### src/rtl/mc_bus_sched.sv
// mc_bus_sched
// Schedules one bus row between the global buffer and NUM_COL MultiCaster columns.
// A job descriptor (tag, kernel size, initial psum) selects the columns whose ID
// matches the tag. kernel_size ifmap/filter beats are broadcast to those columns.
// Their finished psums are then gathered with round-robin arbitration into one
// output stream. This block only sequences the shared bus; it does no arithmetic.
//
// Ports
//   clk, rst_n            clock, asynchronous active-low reset
//   cfg_*                 job descriptor handshake (cfg_ready high only when idle)
//   in_*                  ifmap/filter beat stream from the global buffer
//   col_id/col_ready      per-column ID and beat back-pressure
//   col_en                per-column beat strobe
//   col_valid/col_psum    per-column finished psum
//   col_ack               per-column pulse: psum taken
//   bc_*/kernel_size      broadcast data and latched job descriptor
//   out_*                 gathered psum stream with source column index
//   err                   one-cycle pulse when a job is rejected
//   busy                  job in flight or output not yet drained
`timescale 1ns/1ps
module mc_bus_sched #(
    parameter int unsigned DATA_WIDTH = 16,
    parameter int unsigned NUM_COL    = 4,
    localparam int unsigned CW        = (NUM_COL > 1) ? $clog2(NUM_COL) : 1,
    localparam int unsigned PW        = 2 * DATA_WIDTH
) (
    input  logic                    clk,
    input  logic                    rst_n,
    input  logic                    cfg_valid,
    output logic                    cfg_ready,
    input  logic [CW-1:0]           cfg_tag,
    input  logic [7:0]              cfg_ksize,
    input  logic [PW-1:0]           cfg_ipsum,
    input  logic                    in_valid,
    output logic                    in_ready,
    input  logic [DATA_WIDTH-1:0]   in_ifmap,
    input  logic [DATA_WIDTH-1:0]   in_fltr,
    input  logic [NUM_COL*CW-1:0]   col_id,
    input  logic [NUM_COL-1:0]      col_ready,
    output logic [NUM_COL-1:0]      col_en,
    input  logic [NUM_COL-1:0]      col_valid,
    input  logic [NUM_COL*PW-1:0]   col_psum,
    output logic [NUM_COL-1:0]      col_ack,
    output logic [DATA_WIDTH-1:0]   bc_ifmap,
    output logic [DATA_WIDTH-1:0]   bc_fltr,
    output logic [PW-1:0]           bc_psum,
    output logic [CW-1:0]           bc_tag,
    output logic [7:0]              kernel_size,
    output logic                    out_valid,
    input  logic                    out_ready,
    output logic [PW-1:0]           out_psum,
    output logic [CW-1:0]           out_col,
    output logic                    err,
    output logic                    busy
);

    localparam logic [1:0] ST_IDLE   = 2'd0;
    localparam logic [1:0] ST_STREAM = 2'd1;
    localparam logic [1:0] ST_GATHER = 2'd2;

    logic [1:0]         state_q, state_d;
    logic [NUM_COL-1:0] mask_q, mask_d;
    logic [NUM_COL-1:0] pending_q, pending_d;
    logic [7:0]         beat_cnt_q, beat_cnt_d;
    logic [CW-1:0]      rr_ptr_q, rr_ptr_d;
    logic [CW-1:0]      tag_q, tag_d;
    logic [7:0]         ksize_q, ksize_d;
    logic [PW-1:0]      ipsum_q, ipsum_d;
    logic               out_valid_q, out_valid_d;
    logic [PW-1:0]      out_psum_q, out_psum_d;
    logic [CW-1:0]      out_col_q, out_col_d;
    logic               err_q, err_d;
    logic [NUM_COL-1:0] col_ack_q, col_ack_d;

    logic [NUM_COL-1:0] id_match;
    logic [PW-1:0]      psum_arr [NUM_COL];
    logic               beat;
    logic               slot_free;
    logic [NUM_COL-1:0] req;
    logic               gnt_found;
    logic [CW-1:0]      gnt_idx;
    logic [CW-1:0]      scan_idx;

    always_comb begin
        for (int unsigned i = 0; i < NUM_COL; i++) begin
            id_match[i] = (col_id[i*CW +: CW] == cfg_tag);
            psum_arr[i] = col_psum[i*PW +: PW];
        end
    end

    // A beat only moves when every targeted column can take it, so all
    // targeted columns always see the same beat sequence.
    assign in_ready  = (state_q == ST_STREAM) && (&(col_ready | ~mask_q));
    assign beat      = in_valid && in_ready;
    assign col_en    = beat ? mask_q : '0;
    assign slot_free = !out_valid_q || out_ready;
    assign req       = pending_q & col_valid;

    // Round-robin: first requesting column at or after rr_ptr, wrapping.
    always_comb begin
        gnt_found = 1'b0;
        gnt_idx   = '0;
        scan_idx  = '0;
        for (int unsigned k = 0; k < NUM_COL; k++) begin
            scan_idx = CW'((32'(rr_ptr_q) + k) % NUM_COL);
            if (!gnt_found && req[scan_idx]) begin
                gnt_found = 1'b1;
                gnt_idx   = scan_idx;
            end
        end
    end

    always_comb begin
        state_d     = state_q;
        mask_d      = mask_q;
        pending_d   = pending_q;
        beat_cnt_d  = beat_cnt_q;
        rr_ptr_d    = rr_ptr_q;
        tag_d       = tag_q;
        ksize_d     = ksize_q;
        ipsum_d     = ipsum_q;
        out_valid_d = out_valid_q && !out_ready;
        out_psum_d  = out_psum_q;
        out_col_d   = out_col_q;
        err_d       = 1'b0;
        col_ack_d   = '0;

        case (state_q)
            ST_IDLE: begin
                if (cfg_valid) begin
                    tag_d   = cfg_tag;
                    ksize_d = cfg_ksize;
                    ipsum_d = cfg_ipsum;
                    mask_d  = id_match;
                    if (cfg_ksize == 8'd0 || id_match == '0) begin
                        err_d = 1'b1;
                    end else begin
                        beat_cnt_d = 8'd0;
                        state_d    = ST_STREAM;
                    end
                end
            end
            ST_STREAM: begin
                if (beat) begin
                    beat_cnt_d = beat_cnt_q + 8'd1;
                    if (beat_cnt_q == ksize_q - 8'd1) begin
                        pending_d = mask_q;
                        state_d   = ST_GATHER;
                    end
                end
            end
            ST_GATHER: begin
                if (slot_free && gnt_found) begin
                    out_valid_d        = 1'b1;
                    out_psum_d         = psum_arr[gnt_idx];
                    out_col_d          = gnt_idx;
                    col_ack_d[gnt_idx] = 1'b1;
                    pending_d[gnt_idx] = 1'b0;
                    rr_ptr_d = (gnt_idx == CW'(NUM_COL - 1)) ? '0 : gnt_idx + 1'b1;
                end
                // Leave as soon as the last grant is issued; its psum may still
                // sit in the output register while we are back in idle.
                if (pending_d == '0) begin
                    state_d = ST_IDLE;
                end
            end
            default: state_d = ST_IDLE;
        endcase
    end

    always_ff @(posedge clk or negedge rst_n) begin
        if (!rst_n) begin
            state_q     <= ST_IDLE;
            mask_q      <= '0;
            pending_q   <= '0;
            beat_cnt_q  <= '0;
            rr_ptr_q    <= '0;
            tag_q       <= '0;
            ksize_q     <= '0;
            ipsum_q     <= '0;
            out_valid_q <= 1'b0;
            out_psum_q  <= '0;
            out_col_q   <= '0;
            err_q       <= 1'b0;
            col_ack_q   <= '0;
        end else begin
            state_q     <= state_d;
            mask_q      <= mask_d;
            pending_q   <= pending_d;
            beat_cnt_q  <= beat_cnt_d;
            rr_ptr_q    <= rr_ptr_d;
            tag_q       <= tag_d;
            ksize_q     <= ksize_d;
            ipsum_q     <= ipsum_d;
            out_valid_q <= out_valid_d;
            out_psum_q  <= out_psum_d;
            out_col_q   <= out_col_d;
            err_q       <= err_d;
            col_ack_q   <= col_ack_d;
        end
    end

    assign cfg_ready   = (state_q == ST_IDLE);
    assign bc_ifmap    = in_ifmap;
    assign bc_fltr     = in_fltr;
    assign bc_psum     = ipsum_q;
    assign bc_tag      = tag_q;
    assign kernel_size = ksize_q;
    assign out_valid   = out_valid_q;
    assign out_psum    = out_psum_q;
    assign out_col     = out_col_q;
    assign err         = err_q;
    assign col_ack     = col_ack_q;
    assign busy        = (state_q != ST_IDLE) || out_valid_q;

endmodule

### config.mk
export PLATFORM = ihp-sg13g2
export DESIGN_NAME = mc_bus_sched
export DESIGN_NICKNAME = d
export VERILOG_FILES = /design/src/rtl/mc_bus_sched.sv
export SDC_FILE = /design/constraint.sdc
export NUM_CORES = 1
export LEC_CHECK = 0
export BUFFER_PORTS_ARGS = -buffer_cell sg13g2_buf_2
export CAP_MARGIN = 20
export CORE_MARGIN = 25
export CORE_UTILIZATION = 46
export CTS_CLUSTER_SIZE = 7
export DETAILED_ROUTE_END_ITERATION = 16
export PLACE_DENSITY_LB_ADDON = 0.15
export SLEW_MARGIN = 0
export SYNTH_ARGS = -nofsm -noshare
export SYNTH_HDL_FRONTEND = slang
export SYNTH_SLANG_ARGS = --single-unit
### constraint.sdc
create_clock -name clk -period 1.75 [get_ports clk]
set_input_delay 0.35 -clock clk [delete_from_list [all_inputs] [get_ports clk]]
set_output_delay 0.35 -clock clk [all_outputs]
set_load 0.02 [all_outputs]
==> results of run 1 <==
==> worst min path at each step <==
stage	to	depth (start not counted)	slack, ns	start
after floorplan	pending_q[0]$_DFFE_PN0P_	2	0.28	mask_q[0]$_DFFE_PN0P_
after detailed placement	out_col[1]$_DFFE_PN0P_	2	0.28	out_col[1]$_DFFE_PN0P_
after global routing	bc_psum[7]$_DFFE_PN0P_	2	0.21	cfg_ipsum[7]
after CTS	out_valid$_DFF_PN0_	2	0.21	out_ready
after global placement	out_col[1]$_DFFE_PN0P_	2	0.28	out_col[1]$_DFFE_PN0P_
final	out_valid$_DFF_PN0_	2	0.22	out_ready
==> stage by stage <==
step           instances  area, sq um  setup slack, ns  hold slack [ns]
3_3_place_gp         708        12320           0.2047           0.2750
4_1_cts              735        13120           0.1326           0.2077
2_1_floorplan        430         9705           0.2153           0.2813
6_report             735        13120           0.1606           0.2218
3_5_place_dp         708        12320           0.1885           0.2790
5_1_grt              735        13120         0.009356           0.2102
==> kinds of logic after synthesis <==
| logic type | after synthesis | synth area share |
|---|---|---|
| multiplexers | 116 | 0.2829 |
| XOR/XNOR | 21 | 0.03141 |
| AO/OA/AOI/OAI | 26 | 0.02690 |
| flip-flops | 102 | 0.5149 |
| AND/OR/NAND/NOR | 97 | 0.09404 |
| buffers and inverters | 68 | 0.04992 |
==> layer usage <==
layer	share of wire	global-route usage
Metal5	0	0
Metal2	0.53	0.2188
Metal3	0.46	0.1469
Metal4	0.013	0.002288
==> registers in the layout, summed over array words and instances, names as in the netlist <==
register     cells
out_psum        32
bc_psum         32
out_col          2
out_valid        1
col_ack          4
pending_q        4
rr_ptr_q         2
state_q          2
beat_cnt_q       8
kernel_size      8
err              1
mask_q           4
bc_tag           2
==> power breakdown <==
part	switching, uW	total, uW	internal [uW]
clock network	675	2060	1380
registers	55.0	3280	3220
logic	199	523	324
total	929	5860	4930
==> layout by cell type, fill, tap and decap left out <==
cell | netlist | final
nand2b_1 | 10 | 10
buf_2 | 4 | 283
a21o_1 | 3 | 3
nand4_1 | 2 | 2
or2_1 | 1 | 1
nor3_2 | 1 | 1
nor2_1 | 17 | 17
buf_16 | 0 | 16
nor3_1 | 6 | 6
nand3_1 | 7 | 7
or4_1 | 1 | 1
nand3b_1 | 5 | 5
nor4_2 | 1 | 1
a22oi_1 | 5 | 5
inv_1 | 9 | 19
mux2_2 | 1 | 1
mux2_1 | 83 | 83
buf_4 | 0 | 3
buf_1 | 55 | 47
a21oi_1 | 5 | 5
and3_1 | 3 | 3
nand2b_2 | 1 | 1
o21ai_1 | 12 | 12
nand2_2 | 1 | 1
or3_1 | 2 | 2
dfrbpq_1 | 102 | 102
buf_8 | 0 | 5
and2_1 | 17 | 17
mux4_1 | 32 | 32
xor2_1 | 12 | 12
nand2_1 | 12 | 12
nor2b_1 | 5 | 5
nor4_1 | 4 | 4
xnor2_1 | 9 | 9
a221oi_1 | 1 | 1
and4_1 | 1 | 1
==> layout make-up <==
type | count | share of cell area
clock buffer | 17 | 0.05712
clock inverter | 10 | 0.004149
sequential | 102 | 0.3809
inverter | 9 | 0.003734
multi-input combinational | 260 | 0.3219
timing repair buffer | 337 | 0.2322
==> worst max-delay path, stage by stage (launching register included) <==
cell      delay, ns
dfrbpq_1       0.18
nand2b_1       0.11
nand2b_2       0.13
nor3_2         0.12
buf_1          0.18
and2_1         0.12
buf_2          0.10
==> flow_summary_export.csv, run 1 <==
group,metric,value,unit
outcome,run_status,"complete, but fails checks",
outcome,violations,"fanout limit",
sta,setup_violations,0,
power,power_density,446.8,nW/um^2
yosys,synth_commonest_cells,"dfrbpq_1 (102), mux2_1 (83), buf_1 (55), mux4_1 (32)",
sta,max_freq,629.2,MHz
floorplanning,die_w,195.3,um
floorplanning,tap_cells,0,
global_routing,grt.overflow.total,0,
clock_network,clock_sinks,102,
power,leakage,0.5816,uW
clock_network,clk_path_buf_depth,2,
drt,dr_wl_metal4,333,um
yosys,netlist_area,9705,sq um
sta,maxSlewViolCount,0,
setup_path,crit_type,"flop to output pin",
cells_and_area,area.growth.synth_to_final,35.18,%
cells_and_area,seqCellArea,4997,sq um
clock_network,clockRootBuffer,"buf_8",
setup_path,reg2regPathDepth,8,
sta,setup_tns,0,ns
setup_path,r2r_setup_slack,0.24,ns
yosys,syn_inst,430,
cells_and_area,diodes,0,
drt,ant_nets,0,
yosys,synth.avg_cell_area,22.57,sq um
clock_network,cts_resized,0,
floorplanning,initial_core_util,0.4677,
sta,rsz0062_at_grt,"false",
cells_and_area,final_nets,950,
drt,vias,4363,
setup_path,r2r_end,"pending_q[2]$_DFFE_PN0P_",
cells_and_area,multi_input_area,4224,sq um
placement,place_congestion,0.6087,
drt,wl_per_cell,35.99,um
cells_and_area,fillers,1018,
yosys,synth_cell_types,33,
drt,drt_pass1_iterations,4,
hold_path,hp-class,"primary input to flop",
drt,metal3_length,12120,um
placement,hpwl,22750,um
floorplanning,pin_count,344,
setup_path,r2r-start,"kernel_size[2]$_DFFE_PN0P_",
yosys,syn-num-nets,653,
placement,io_buffers,279,
sta,skew,0.006565,ns
drt,drtIter0Drc,158,
clock_network,clkTransAtPathRegs,0.03,ns
sta,worst_pin_slew,0.2456,ns
floorplanning,fp.dieArea,38120,sq um
global_routing,track_usage,0.09008,
sta,hold_viol,0,
setup_path,arrival,1.24,ns
yosys,synthFlopType,"dfrbpq_1",
global_routing,antenna_found_initial,0,
floorplanning,rows,38,
global_routing,grt_pass1_vias,4660,
setup_path,worstSetupEndpoint,"col_en[1]",
drt,wl_metal2,14000,um
power,totalPowerFinal,5862,uW
clock_network,numCtsBuffers,17,
cells_and_area,fin_util,0.6322,
setup_path,end_kind,"output pin",
global_routing,grt_max_degree,17,
yosys,synth_area_leaders,"dfrbpq_1 (51%), mux2_1 (16%), mux4_1 (13%), buf_1 (4.1%), xor2_1 (1.8%)",
yosys,yosysTopAreaCellShare,0.5149,
drt,drc,0,
sta,fin_crit_sh,0.9082,
yosys,yosys.area.top_type,"dfrbpq_1",
setup_path,required,1.40,ns
sta,relSlewSlack,0.9021,
setup_path,worstPathMaxFanout,8,
setup_path,cp-start-kind,"flop",
sta,drv_fanout,1,
flow_run,maxCapViolCount,0,
sta,min_period,1.589,ns
yosys,ys_ff_latch,102,
yosys,synth.most_common_cell,"dfrbpq_1",
floorplanning,core,20750,sq um
clock_network,cts_setup_buffers,0,
clock_network,cts_tree,"built",
clock_network,cts_htree_levels,4,
setup_path,crit_start,"state_q[1]$_DFFE_PN0P_",
floorplanning,fp.dieH,195.3,um
yosys,synth_warnings,1,
cells_and_area,drive_above_1_share,0.4245,
clock_network,hold_buffers,0,
clock_network,clock_latency,0.29,ns
drt,finalWirelength,26450,um
global_routing,grt_pass1_wl,38040,um
power,worst_ir_drop_vdd,0.003266,V
yosys,yosysSeqAreaShare,0.5149,
drt,via_per_inst,5.936,
Power figures use the tool's default switching activity.
==> run 2, diff against run 1 <==
--- a/config.mk
+++ b/config.mk
@@ -5,14 +5,15 @@
 export SDC_FILE = /design/constraint.sdc
 export NUM_CORES = 1
 export LEC_CHECK = 0
-export BUFFER_PORTS_ARGS = -buffer_cell sg13g2_buf_2
+export BUFFER_PORTS_ARGS = -buffer_cell sg13g2_buf_4
 export CAP_MARGIN = 20
 export CORE_MARGIN = 25
 export CORE_UTILIZATION = 46
 export CTS_CLUSTER_SIZE = 7
 export DETAILED_ROUTE_END_ITERATION = 16
+export HOLD_SLACK_MARGIN = 0.05
 export PLACE_DENSITY_LB_ADDON = 0.15
-export SLEW_MARGIN = 0
+export SLEW_MARGIN = 40
 export SYNTH_ARGS = -nofsm -noshare
 export SYNTH_HDL_FRONTEND = slang
 export SYNTH_SLANG_ARGS = --single-unit
==> run 2 against run 1 <==
The flow still finishes with violations (fanout limit). Sequential cell count did not move. Final area rose by 11%. Register-to-register slack got worse by 0.05 ns. Global-route usage rose by 0.34 points. Sequential share of layout area fell by 3.8 points. Core utilization rose by 7.0 points. Largest power group unchanged. Highest routed layer unchanged.
==> flow_summary_export.csv, run 2 (synthesis gave the netlist of run 1 again) <==
group,metric,value,unit
global_routing,grt_max_degree,17,
placement,hpwl,23610,um
power,power_density,408.4,nW/um^2
floorplanning,die_w,195.3,um
sta,rsz0062_at_grt,"false",
setup_path,r2r-start,"kernel_size[2]$_DFFE_PN0P_",
cells_and_area,design_area,14570,sq um
sta,relSlewSlack,0.8937,
setup_path,crit_type,"flop to output pin",
global_routing,antenna_found_initial,0,
clock_network,cts_htree_levels,4,
drt,vias,4231,
sta,setup_violations,0,
placement,dpl_worst_slack,0.1616,ns
placement,dpl-instance-area,13770,sq um
cells_and_area,area.growth.synth_to_final,50.16,%
setup_path,r2r_setup_slack,0.19,ns
floorplanning,tap_cells,0,
drt,ant_nets,0,
floorplanning,pin_count,344,
cells_and_area,seqCellArea,4997,sq um
sta,maxSlewViolCount,0,
setup_path,worstPathMaxFanout,8,
sta,setup_tns,0,ns
clock_network,hold_buffers,0,
cells_and_area,mostFrequentLayoutCell,"buf_4",
clock_network,cts_tree,"built",
clock_network,cts_setup_buffers,0,
floorplanning,core,20750,sq um
hold_path,hp-start,"out_ready",
outcome,run_status,"complete, but fails checks",
drt,finalWirelength,27250,um
drt,drc,0,
sta,max_freq,628.9,MHz
outcome,violations,"fanout limit",
setup_path,end_kind,"output pin",
global_routing,grt.overflow.total,0,
floorplanning,initial_core_util,0.4677,
drt,drt_pass1_iterations,4,
clock_network,cts_resized,0,
setup_path,required,1.40,ns
clock_network,clk_path_buf_depth,2,
sta,worst_pin_slew,0.2665,ns
setup_path,cp-start-kind,"flop",
global_routing,track_usage,0.09353,
drt,drtIter0Drc,180,
clock_network,clockRootBuffer,"buf_8",
floorplanning,fp.dieH,195.3,um
drt,wl_per_cell,37.22,um
placement,place_congestion,0.6102,
cells_and_area,final_nets,947,
sta,fin_crit_sh,0.9086,
clock_network,clock_sinks,102,
floorplanning,fp.dieArea,38120,sq um
clock_network,clock_latency,0.30,ns
drt,via_per_inst,5.780,
floorplanning,rows,38,
cells_and_area,drive_above_1_share,0.4303,
sta,setup_ws,0.1599,ns
clock_network,numCtsBuffers,17,
sta,drv_fanout,1,
global_routing,grt_pass1_wl,39010,um
power,leakage,0.5415,uW
flow_run,maxCapViolCount,0,
sta,skew,0.005266,ns
setup_path,crit_start,"state_q[1]$_DFFE_PN0P_",
sta,hold_viol,0,
hold_path,hp-class,"primary input to flop",
clock_network,clkTransAtPathRegs,0.03,ns
cells_and_area,diodes,0,
placement,io_buffers,279,
cells_and_area,fillers,877,
global_routing,grt_pass1_vias,4638,
sta,min_period,1.590,ns
power,worst_ir_drop_vdd,0.005266,V
setup_path,arrival,1.24,ns
cells_and_area,multi_input_area,4224,sq um
cells_and_area,final_cell_mix,"buf_4 (281), dfrbpq_1 (102), mux2_1 (83), buf_1 (41), mux4_1 (32)",
==> run 2: changes by cell type in the layout (fill, tap and decap cells not counted) <==
cell   delta
buf_2   -272
buf_4   +278
buf_8     -3
buf_1     -6
==> run 2: layout make-up <==
type / instances / share of cell area
sequential: 102 / 0.3429
timing repair buffer: 334 / 0.3088
multi-input combinational: 260 / 0.2898
clock buffer: 17 / 0.05142
clock inverter: 10 / 0.003735
inverter: 9 / 0.003362
==> run 2: where the power goes <==
part / switching [uW] / total, uW / internal (uW)
combinational: 202 / 612 / 410
clock: 677 / 2060 / 1380
sequential: 53.1 / 3280 / 3220
total: 932 / 5950 / 5020
==> run 2: stage by stage <==
stage	utilization	power [uW]	hold slack [ns]	instances
2_1_floorplan	-	3626	0.2813	430
3_3_place_gp	0.6635	3894	0.2766	705
3_5_place_dp	0.6635	3916	0.2849	705
4_1_cts	0.7022	5984	0.2065	732
5_1_grt	0.7022	6118	0.1965	732
6_report	0.7022	5952	0.2207	732
==> run 2: path summary, 6_finish.rpt <==
path,end,depth (start not counted)
max,col_en[2],6
min in group asynchronous,bc_psum[16]$_DFFE_PN0P_,2
min reg2reg,out_col[1]$_DFFE_PN0P_,2
max in group asynchronous,out_psum[8]$_DFFE_PN0P_,4
max reg2reg,pending_q[2]$_DFFE_PN0P_,8
min,out_valid$_DFF_PN0_,2
==> run 2: layer usage <==
layer	routed length (um)	share of wire	GRT usage	vias up
Metal5	0	0	0	-
Metal1	-	-	-	2223
Metal3	12130	0.45	0.1484	86
Metal4	450	0.017	0.002059	0
Metal2	14670	0.54	0.2329	1922
==> run 2: worst max-delay path, stage by stage, from the launching register on <==
cell      delay [ns]
dfrbpq_1        0.18
nand2b_1        0.11
nand2b_2        0.13
nor3_2          0.12
buf_1           0.18
and2_1          0.13
buf_4           0.10
